<file path="config.mk">
export PLATFORM = asap7
export DESIGN_NAME = hamming74_codec
export DESIGN_NICKNAME = d
export VERILOG_FILES = /design/src/rtl/hamming74_pkg.sv /design/src/rtl/hamming74_codec_counter3.sv /design/src/rtl/hamming74_codec.sv
export SDC_FILE = /design/constraint.sdc
export NUM_CORES = 1
export LEC_CHECK = 0
export BUFFER_PORTS_ARGS = -buffer_cell BUFx2_ASAP7_75t_R
export CORE_MARGIN = 1
export CORE_UTILIZATION = 28
export CORNER = TC
export DETAILED_ROUTE_END_ITERATION = 12
export PLACE_DENSITY = 0.58
export SLEW_MARGIN = 0
export SYNTH_ARGS = -nofsm -noshare
export SYNTH_HDL_FRONTEND = slang
export SYNTH_HIERARCHICAL = 1
export SYNTH_MINIMUM_KEEP_SIZE = 0
export SYNTH_SLANG_ARGS = --single-unit
</file>
<file path="constraint.sdc">
# times in ps, capacitances in fF
create_clock -name clk -period 230 [get_ports clk]
set_clock_uncertainty 5 [all_clocks]
set_input_delay 23 -clock clk [delete_from_list [all_inputs] [get_ports clk]]
set_output_delay 23 -clock clk [all_outputs]
set_load 1 [all_outputs]
</file>
<file path="src/rtl/hamming74_pkg.sv">
// Hamming(7,4) widths and pure encode/syndrome/correct functions shared by the
// UART link codec. Codeword bit k holds Hamming position k+1.
package hamming74_pkg;

  localparam int DATA_W = 4;
  localparam int CODE_W = 7;
  localparam int SYN_W  = 3;

  typedef logic [DATA_W-1:0] data_t;
  typedef logic [CODE_W-1:0] code_t;
  typedef logic [SYN_W-1:0]  syn_t;

  function automatic code_t hamming74_encode(input data_t d);
    code_t c;
    c[0] = d[0] ^ d[1] ^ d[3];
    c[1] = d[0] ^ d[2] ^ d[3];
    c[2] = d[0];
    c[3] = d[1] ^ d[2] ^ d[3];
    c[4] = d[1];
    c[5] = d[2];
    c[6] = d[3];
    return c;
  endfunction

  function automatic syn_t hamming74_syndrome(input code_t c);
    syn_t s;
    s[0] = c[0] ^ c[2] ^ c[4] ^ c[6];
    s[1] = c[1] ^ c[2] ^ c[5] ^ c[6];
    s[2] = c[3] ^ c[4] ^ c[5] ^ c[6];
    return s;
  endfunction

  // A non-zero syndrome is the 1-based position of the bit to flip; double
  // errors land on a wrong position and are silently miscorrected.
  function automatic data_t hamming74_correct(input code_t c, input syn_t s);
    code_t fixed;
    fixed = c;
    if (s != '0) fixed[s - 3'd1] = ~fixed[s - 3'd1];
    return {fixed[6], fixed[5], fixed[4], fixed[2]};
  endfunction

endpackage

</file>
<file path="src/rtl/hamming74_codec_counter3.sv">
// Free-running 3-bit status counter with enable; done flags the terminal count.
module counter3 (
  input  logic       clk,
  input  logic       rst_n,
  input  logic       ena,
  output logic [2:0] count,
  output logic       done
);

  // NOTE: sequential state uses non-blocking assignments and an asynchronous
  // active-low reset in the sensitivity list, so reset acts without a clock.
  always_ff @(posedge clk or negedge rst_n) begin
    if (!rst_n)   count <= '0;
    else if (ena) count <= count + 3'd1;
  end

  assign done = (count == 3'd7);

endmodule

</file>
<file path="src/rtl/hamming74_codec.sv">
// Hamming(7,4) codec: registered TX encoder, registered single-error-correcting
// RX decoder with decode counter, and a status counter for debug pins.
module hamming74_codec
  import hamming74_pkg::*;
(
  input  logic              clk,
  input  logic              rst_n,
  input  logic              enc_ena,
  input  logic [DATA_W-1:0] enc_data_in,
  output logic [CODE_W-1:0] enc_code_out,
  output logic              enc_valid_out,
  input  logic              dec_ena,
  input  logic [CODE_W-1:0] dec_code_in,
  output logic [DATA_W-1:0] dec_data_out,
  output logic              dec_valid_out,
  output logic [SYN_W-1:0]  dec_syndrome_out,
  output logic [2:0]        dec_count_out,
  input  logic              cnt_ena,
  output logic [2:0]        cnt_count,
  output logic              cnt_done
);

  syn_t  dec_syn;
  data_t dec_fixed;

  // NOTE: every combinational signal is assigned on every path, so no latch
  // can be inferred.
  always_comb begin
    dec_syn   = hamming74_syndrome(dec_code_in);
    dec_fixed = hamming74_correct(dec_code_in, dec_syn);
  end

  always_ff @(posedge clk or negedge rst_n) begin
    if (!rst_n) begin
      enc_code_out  <= '0;
      enc_valid_out <= 1'b0;
    end else begin
      enc_valid_out <= enc_ena;
      if (enc_ena) enc_code_out <= hamming74_encode(enc_data_in);
    end
  end

  always_ff @(posedge clk or negedge rst_n) begin
    if (!rst_n) begin
      dec_data_out     <= '0;
      dec_syndrome_out <= '0;
      dec_valid_out    <= 1'b0;
      dec_count_out    <= '0;
    end else begin
      dec_valid_out <= dec_ena;
      if (dec_ena) begin
        dec_data_out     <= dec_fixed;
        dec_syndrome_out <= dec_syn;
        dec_count_out    <= dec_count_out + 3'd1;
      end
    end
  end

  counter3 u_status_cnt (
    .clk   (clk),
    .rst_n (rst_n),
    .ena   (cnt_ena),
    .count (cnt_count),
    .done  (cnt_done)
  );

endmodule

</file>
==> metrics, run 1 <==
Layout fillers=392; GRT Util Overall=4.282%; crit path launch type=flip-flop; CP max FO=3; largest net degree at the start of global routing=23; static leakage=18.62 nW; vias in the first global route=1,439; Clock Pin Slew Worst Setup and Hold Paths=41 ps; R2R Setup Slk=62 ps; distinct cell type count after synthesis=27; # rows=31; max_cap viols=0; share of cells above drive strength 1=47.88%; Synth Area per Inst=0.1402 um2; Synth Register Bits=22; Max Slew Vio Count=0; vias=1,443; Yosys warnings=33; H-tree Lvls=1; TritonCTS Buffers=3; status=finished, final reports clean; Post-DRT Antenna Nets=0; CP max stage delay=73 ps; Final Cycle Share=91.87%; die width=10.67 um; Clock Path Buffers=2; cells resized by post-CTS repair=0; Initial Util=29.25%; Period minus WS final=211.3 ps; final instance area=28.49 um2; root buffer cell=BUFx2; maximum resistive drop on vdd=2.652 mV; worst path required time=202 ps; worst-margin pin slew=98.00 ps; ant diodes=0; routability congestion estimate=0.5156; global route total overflow=0; area grow syn2layout=35.51%; Setup CP Type=reg2out; R2R depth=3; Seq/Total Area, Yosys=39.67%; RR Endpoint=dec_count_out[2]; die height=10.67 um; post-synth top area cell=DFFASRHQNx1; routed vias/inst=4.842; worst path cell trace=OR3x1 -> INVx1 -> BUFx2; Ports=39; post-synth top area share=39.67%; final WL=378 um; Final Hold Vio Count=0; placed cell area=27.24 um2; drt first pass iters=2; Slowest cell on crit path=DFFASRHQNx1; Crit path buffers/inverters=2; leading post-synthesis cells by cell area=DFFASRHQNx1 (40%), XNOR2x2 (11%), INVx1 (5.6%), XOR2x2 (4.6%), OA21x2 (4.4%); # DRC=0; Post-Syn Area=21.02 um2; final setup vio count=0; Fmax=4732 MHz; TritonCTS clock tree=built; Avg WL per Cell=1.268 um; pwr dens=14,050 nW/um2; CP delay by family, top=flip-flops; Slew HR=69.38%; Sink Count=22; first-pass GRT wire length=642 um; I/O Buffers=38; Final Total Pwr=0.4004 mW; DP Wirelength=305.6 um; hold crit path type=in2async; RSZ-0062 raised after global routing=false; CORE AREA=71.86 um2; crit path DAT=183 ps; Synth Instances=150; CP endpoint kind=primary output; nets=253; Worst-Skew Late Latency=49 ps; area of the die=113.7 um2; Reg2Reg Launch Point=dec_count_out[0]; number of DRC markers in iteration 0=33
[stage by stage]
step           setup TNS, ps  std cells  hold slack [ps]  setup WS [ps]  util, %
6_report                   0        298            4.123          18.69    39.64
5_1_grt                    0        298            4.802          10.39    39.64
4_1_cts                    0        296           0.2020          7.705    39.42
3_5_place_dp          -39.19        281            35.54         -11.38    37.90
3_3_place_gp          -32.84        281            35.05         -8.682    37.90
2_1_floorplan              0        170           -3.163          3.270        -
[layout by cell type, fill, tap and decap left out]
cell type	synthesis	final
AND2x2	2	2
AND3x1	7	7
AND4x1	2	2
AO21x1	9	9
AO22x2	3	3
AO32x1	1	1
AOI221x1	2	2
BUFx2	4	53
BUFx3	1	22
DFFASRHQNx1	22	22
INVx1	27	27
INVx2	2	2
INVx3	0	1
NAND2x1	9	9
NAND3x1	1	1
NOR2x1	9	9
NOR3x1	1	1
OA21x2	9	9
OR3x1	6	6
OR4x2	1	1
OR5x1	1	1
TIEHIx1	2	22
XNOR2x1	4	4
XNOR2x2	14	14
XOR2x2	6	6
[how the worst max path moves through the flow]
stage	endpoint	startpoint	slack [ps]	cells past startpoint
2_1_floorplan	dec_data_out[1]	dec_code_in[6]	3	6
3_3_place_gp	dec_data_out[1]	dec_code_in[6]	-9	6
3_5_place_dp	dec_data_out[1]	dec_code_in[2]	-11	6
4_1_cts	cnt_done	u_status_cnt/count[0]	8	3
5_1_grt	cnt_done	u_status_cnt/count[0]	10	3
6_report	cnt_done	u_status_cnt/count[0]	19	3
[synthesized netlist by cell type (all sizes together)]
master and number:
NOR3 1, AND2 2, OR4 1, OR3 6
AND4 2, AO21 9, AO22 3, NAND3 1
TIEHI 2, AO32 1, INV 29, OA21 9
NAND2 9, OR5 1, AND3 7, AOI221 2
XNOR2 18, NOR2 9, BUF 10, XOR2 6
DFFASRHQN 22
[flip-flops by register name, summed over array words and instances (netlist names)]
register / flops
enc_code_out: 7
u_status_cnt/count: 3
dec_data_out: 4
enc_valid_out: 1
dec_count_out: 3
dec_valid_out: 1
dec_syndrome_out: 3
[worst min-delay path, delay by kind of cell]
kind | cells | cell delay, ps
buffers and inverters | 3 | 75
[repair_timing]
action                                  in CTS  in global routing
hold buffers                                11                  1
endpoints found under the hold margin       29                  1
endpoints found under the setup margin       0                  1
setup buffers                                0                  1
[kinds of logic (layout without fill, tap and decap cells)]
kind of cell / after synthesis / in the layout / synth area share (%)
AND/OR/NAND/NOR: 39 / 39 / 17.34
buffers and inverters: 39 / 105 / 11.30
AO/OA/AOI/OAI: 24 / 24 / 12.69
XOR/XNOR: 24 / 24 / 18.59
flip-flops: 22 / 22 / 39.67
other: 2 / 22 / 0.4161
[cell type report]
cell class | instances | area (um2) | share of cell area, %
inverters | 29 | 1.298 | 4.555
repair buffers | 72 | 5.570 | 19.55
clock inverters | 1 | 0.07290 | 0.2559
multi-input cells | 87 | 10.22 | 35.88
well taps | 62 | 1.808 | 6.346
clock buffers | 3 | 0.2187 | 0.7677
tie cells | 22 | 0.9623 | 3.378
flip-flops and latches | 22 | 8.340 | 29.27
[power by group]
group	leakage, nW	internal (mW)	switching [mW]
clock network	0.281	0.0154	0.0362
logic	14.4	0.111	0.0815
registers	3.94	0.137	0.0189
[metal layers]
metal | track usage, % | up-vias | wire [um] | part of all wire, %
M1 | - | 610 | - | -
M2 | 9.384 | 772 | 154 | 41
M3 | 8.581 | 48 | 179 | 47
M4 | 1.767 | 13 | 35 | 9.3
M5 | 1.163 | 0 | 9 | 2.4
M6 | 0 | 0 | 0 | 0
M7 | 0 | - | 0 | 0
(Power assumes the default switching activity.)
==> run 2: changes to the inputs <==
--- a/constraint.sdc
+++ b/constraint.sdc
@@ -4,3 +4,3 @@
 set_input_delay 23 -clock clk [delete_from_list [all_inputs] [get_ports clk]]
 set_output_delay 23 -clock clk [all_outputs]
-set_load 1 [all_outputs]
+set_load 0.5 [all_outputs]
==> run 2 against run 1 <==
Compared with the run above: power fell by 2.6%; first-iteration DRC count rose by 9.1%; worst hold slack did not move; via count fell by 0.55%; die area did not move; core utilization fell by 0.12 points; fmax fell by 4.1%; sequential power barely moved; count of clock-buffer cells in the layout did not move; setup slack got worse by 9.1 ps; critical endpoint unchanged.
==> metrics, run 2 (synthesis results as in run 1) <==
max reg flops=7; final WL=376 um; die height=10.67 um; RSZ-0062 raised after global routing=false; DP Wirelength=305.6 um; maximum resistive drop on vdd=2.546 mV; internal power=0.2603 mW; Post-DRT Antenna Nets=0; Sink Count=22; share of cells above drive strength 1=47.66%; crit path DAT=192 ps; CP max FO=4; Min Hold Slack=4.123 ps; routability congestion estimate=0.5156; Clock Pin Slew Worst Setup and Hold Paths=41 ps; pre-CTS setup slack=-11.38 ps; hold crit path type=in2async; commonest non-fill, non-tap cell in the layout=BUFx2; clock share of power=13.2%; Max Slew Vio Count=0; max_cap viols=0; vias in the first global route=1,439; CP max stage delay=81 ps; Initial Util=29.25%; Clock Path Buffers=2; first-pass GRT wire length=642 um; die width=10.67 um; drt first pass iters=2; I/O Buffers=38; M2 Routed Length=153 um; Worst-Skew Late Latency=49 ps; cells resized by post-CTS repair=0; Period minus WS final=220.5 ps; ant diodes=0; CORE AREA=71.86 um2; worst path required time=202 ps; area of the die=113.7 um2; status=finished, final reports clean; M3 Use GR=8.581%; Setup CP Type=reg2out; final setup vio count=0; routed vias/inst=4.832; Sw Share=33.27%; Largest Register=enc_code_out; M4 Resource Use GR=1.767%; biggest regs=enc_code_out (7), dec_data_out (4); crit path launch type=flip-flop; # rows=31; pwr dens=13,740 nW/um2; area grow syn2layout=35.09%; Crit path buffers/inverters=2; root buffer cell=BUFx2; Ports=39; global route total overflow=0; Most Crowded Layer GR=M2; number of DRC markers in iteration 0=36; Avg WL per Cell=1.266 um; TritonCTS clock tree=built; sequential power share=40.5%; routing usage on M2=9.384%; GRT Util Overall=4.282%; Layout fillers=391; Slowest cell on crit path=DFFASRHQNx1; combinational share of power=46.3%; M3 routed WL=178 um; CP delay by family, top=flip-flops; TritonCTS Buffers=3; largest net degree at the start of global routing=23; worst-margin pin slew=98.00 ps; # DRC=0; final worst slack=9.544 ps; H-tree Lvls=1; CP endpoint kind=primary output; Net Sw Power=0.1298 mW; Slew HR=69.38%; static leakage=18.52 nW; Final Hold Vio Count=0; nets=252; M4 wire len=35 um; Fmax=4536 MHz; Final Cycle Share=95.85%; vias=1,435; worst path cell trace=OR3x1 -> INVx1 -> BUFx2; most frequent cells in the layout=BUFx2 (53), INVx1 (27), DFFASRHQNx1 (22), TIEHIx1 (22), BUFx3 (21)
[run 2: power groups by stage]
stage,combinational (mW),clock [mW],sequential [mW]
after floorplan,0.120,0,0.159
after global placement,0.178,0,0.161
after detailed placement,0.179,0,0.162
after CTS,0.183,0.0527,0.158
after global routing,0.192,0.0561,0.160
final,0.181,0.0516,0.158
[run 2: layout make-up]
type	instances	area (um2)	area share [%]
inverter	29	1.298	4.569
timing repair buffer	71	5.482	19.30
clock buffer	3	0.2187	0.7700
sequential	22	8.340	29.36
multi-input combinational	87	10.22	35.99
tie	22	0.9623	3.388
tap	62	1.808	6.366
clock inverter	1	0.07290	0.2567
[run 2: metrics by stage]
step	instances	setup TNS (ps)	power (mW)	utilization (%)	instance area (um2)
floorplan	170	0	0.2793	-	21.90
global placement	281	-32.84	0.3395	37.90	27.24
detailed placement	281	-39.19	0.3411	37.90	27.24
CTS	296	0	0.3937	39.42	28.33
global route	297	0	0.4082	39.52	28.40
finish	297	0	0.3901	39.52	28.40
[run 2: layer usage]
metal	part of all wire (%)	vias up
M6	0	0
M5	2.4	0
M1	-	608
M7	0	-
M3	47	48
M2	41	766
M4	9.3	13
[run 2: timing repair]
action                                 4_1_cts  5_1_grt
endpoints found under the hold margin       29        1
setup buffers                                0        0
hold buffers                                11        1
[run 2: tightest hold or removal path: stages]
cell and delay (ps):
BUFx2 13, BUFx2 16, BUFx2 46
[run 2: path summary, 6_finish.rpt]
kind                                             from               end  slack, ps  depth (start not counted)
worst max-delay path            u_status_cnt/count[0]          cnt_done         10                          3
worst min-delay path                            rst_n   enc_code_out[5]          4                          3
worst max register to register       dec_count_out[0]  dec_count_out[2]         62                          3
worst min register to register        dec_data_out[0]   dec_data_out[0]         60                          1
max in group asynchronous                       rst_n   enc_code_out[4]        185                          3
min in group clk                       enc_data_in[3]   enc_code_out[6]          8                          3
==> run 3: changes to the inputs <==
--- a/config.mk
+++ b/config.mk
@@ -6,4 +6,5 @@
 export NUM_CORES = 1
 export LEC_CHECK = 0
+export ABC_AREA = 1
 export BUFFER_PORTS_ARGS = -buffer_cell BUFx2_ASAP7_75t_R
 export CORE_MARGIN = 1
==> constraint.sdc (replaced) <==
# times in ps, capacitances in fF
create_clock -name clk -period 230 [get_ports clk]
set_clock_uncertainty 5 [all_clocks]
set_input_delay 11.5 -clock clk [delete_from_list [all_inputs] [get_ports clk]]
set_output_delay 11.5 -clock clk [all_outputs]
set_load 0.5 [all_outputs]
==> run 3 against run 2 <==
Compared with the run above: clock power barely moved; register-to-register slack is essentially flat; sequential cell count did not move; final cell count up 4.7%; power up 4.4%; combinational power rose by 9.9%; worst hold slack worse by 1.9 ps; synthesized cell count increased by 3.3%; sequential share of layout area down 0.85 points; die area about the same; core utilization is 1.2 points higher.
==> metrics, run 3 <==
Synth async-reset ratio=100.0%; worst path cell trace=INVx5 -> AND3x1 -> BUFx2; vias=1,473; max_cap viols=0; Layout Utilization=40.70%; first-pass GRT wire length=650 um; sequential power share=38.5%; ant diodes=0; Final Cycle Share=93.84%; Post-DRT Antenna Nets=0; CP max FO=3; Yosys warnings=33; Sw Share=37.85%; Fmax=4633 MHz; CP max stage delay=90 ps; Crit path buffers/inverters=2; CP delay by family, top=flip-flops; area grow syn2layout=39.21%; Sink Count=22; # rows=31; hold crit path type=in2reg; Clock Path Buffers=2; biggest regs=enc_code_out (7), dec_data_out (4); Post-Syn Area=21.01 um2; max reg flops=7; compound-cell area share of the yosys netlist=19.85%; # DRC=0; Slew HR=70.50%; CORE AREA=71.86 um2; nets=266; Period minus WS final=215.8 ps; worst path required time=214 ps; commonest non-fill, non-tap cell in the layout=BUFx2; Final Hold Vio Count=0; worst-margin pin slew=94.39 ps; Largest Register=enc_code_out; TritonCTS clock tree=built; DP Wirelength=311.9 um; Seq/Total Area, Yosys=39.69%; final WL=373 um; Ports=39; routability congestion estimate=0.4842; die height=10.66 um; Initial Util=29.24%; most common cell in the synthesized netlist=INVx1; Max Slew Vio Count=0; crit path launch type=flip-flop; RSZ-0062 raised after global routing=false; Clock Pin Slew Worst Setup and Hold Paths=41 ps; setup total negative slack=0 ps; leading post-synthesis cells by cell area=DFFASRHQNx1 (40%), OAI21x1 (7.2%), INVx1 (5.8%), NAND2x1 (5.8%), NOR2x1 (5.8%); H-tree Lvls=1; Avg WL per Cell=1.199 um; final setup vio count=0; post-synth top area share=39.69%; internal power=0.2530 mW; die width=10.66 um; Simple-Gate Fraction of Synth Area=18.60%; maximum resistive drop on vdd=2.547 mV; post-synth top area cell=DFFASRHQNx1; setup bufs post-CTS=0; global route total overflow=0; CP endpoint kind=primary output; GRT Util Overall=4.292%; root buffer cell=BUFx2; Synth Register Bits=22; drt first pass iters=3; Synth Instances=155; Slowest cell on crit path=DFFASRHQNx1; vias in the first global route=1,555; largest net degree at the start of global routing=23; TritonCTS Buffers=3; distinct cell type count after synthesis=23; most frequent cells in the layout=BUFx2 (59), INVx1 (28), DFFASRHQNx1 (22), TIEHIx1 (22), BUFx3 (16); status=finished, final reports clean; clock share of power=12.7%; number of DRC markers in iteration 0=30; area of the die=113.7 um2; Net Sw Power=0.1541 mW; largest family of logic cells by synthesized area=compound AO/OA/AOI/OAI gates; combinational share of power=48.8%; I/O Buffers=38; static leakage=18.80 nW; top_reg_cell synth=DFFASRHQNx1; Worst-Skew Late Latency=49 ps; crit path DAT=199 ps; cells resized by post-CTS repair=0; post-synthesis adder-cell area fraction=0%; pwr dens=13,920 nW/um2; share of cells above drive strength 1=40.56%; Synth Area per Inst=0.1355 um2; Setup CP Type=reg2out; commonest cells in the synthesized netlist=INVx1 (28), DFFASRHQNx1 (22), NAND2x1 (14), NOR2x1 (14); post-synthesis xor/xnor area fraction=11.80%; routed vias/inst=4.736
-- run 3: changes by cell type after synthesis, sizes merged, moves of 5 or more --
cell and delta:
AND3 -6, XOR2 +5, BUF -7, OR3 -5
OA21 -7, NOR2 +5, NAND2 +7, INV +5
XNOR2 -14, OAI21 +13, AOI21 +10
-- run 3: worst reg2reg max path: cells and delay by family, from the launching register on --
family                 cells  stage delay (ps)
XOR/XNOR                   1               35
buffers and inverters      1               17
flip-flops                 1               70
AND/OR/NAND/NOR            2               33
-- run 3: final timing paths --
path / cells after the start / endpoint / from / slack, ps
min in group asynchronous: 4 / enc_code_out[5] / rst_n / 10
max reg2reg: 4 / dec_count_out[2] / dec_count_out[0] / 61
min: 3 / dec_syndrome_out[0] / dec_ena / 2
max: 3 / cnt_done / u_status_cnt/count[0] / 14
max in group asynchronous: 4 / dec_syndrome_out[0] / rst_n / 183
min reg2reg: 2 / u_status_cnt/count[2] / u_status_cnt/count[2] / 60
-- run 3: through the flow --
stage	hold WS, ps	setup slack (ps)	instance area (um2)	instances	power (mW)
2_1_floorplan	-14.66	-18.39	22.00	175	0.2927
3_3_place_gp	22.55	-34.20	27.64	289	0.3559
3_5_place_dp	22.18	-38.32	27.64	289	0.3575
4_1_cts	2.153	12.68	29.25	311	0.4122
5_1_grt	0.9871	6.270	29.25	311	0.4263
6_report	2.237	14.18	29.25	311	0.4072
-- run 3: repair_timing --
item / 4_1_cts / 5_1_grt
setup endpoints to repair: 0 / 0
hold endpoints to repair: 38 / 0
hold buffers: 18 / 0
-- run 3: power by group through the flow --
stage                     clock (mW)  combinational (mW)  sequential, mW
after floorplan                    0               0.134           0.159
after global placement             0               0.195           0.161
after detailed placement           0               0.196           0.161
after CTS                     0.0529               0.202           0.157
after global routing          0.0553               0.212           0.159
final                         0.0516               0.199           0.157
-- run 3: kinds of logic (layout without fill, tap and decap cells) --
| logic type | after synthesis | count (layout) |
|---|---|---|
| xor+xnor | 15 | 15 |
| compound gates | 39 | 39 |
| simple gates | 40 | 40 |
| buf+inv | 37 | 111 |
| flops | 22 | 22 |
| other cells | 2 | 22 |
-- run 3: per-layer routing --
metal	GRT usage (%)	routed length (um)	up-vias
M2	9.055	150	784
M3	9.247	179	49
M4	1.515	33	11
M6	0	0	0
M5	0.9377	9	0
M7	0	0	-
M1	-	-	629
-- run 3: cell type report --
type | instances | area, um2
fill | 384 | 42.62
multi-input combinational | 94 | 10.56
sequential | 22 | 8.340
timing repair buffer | 73 | 5.628
tap | 62 | 1.808
inverter | 34 | 1.662
tie | 22 | 0.9623
clock buffer | 3 | 0.2187
clock inverter | 1 | 0.07290
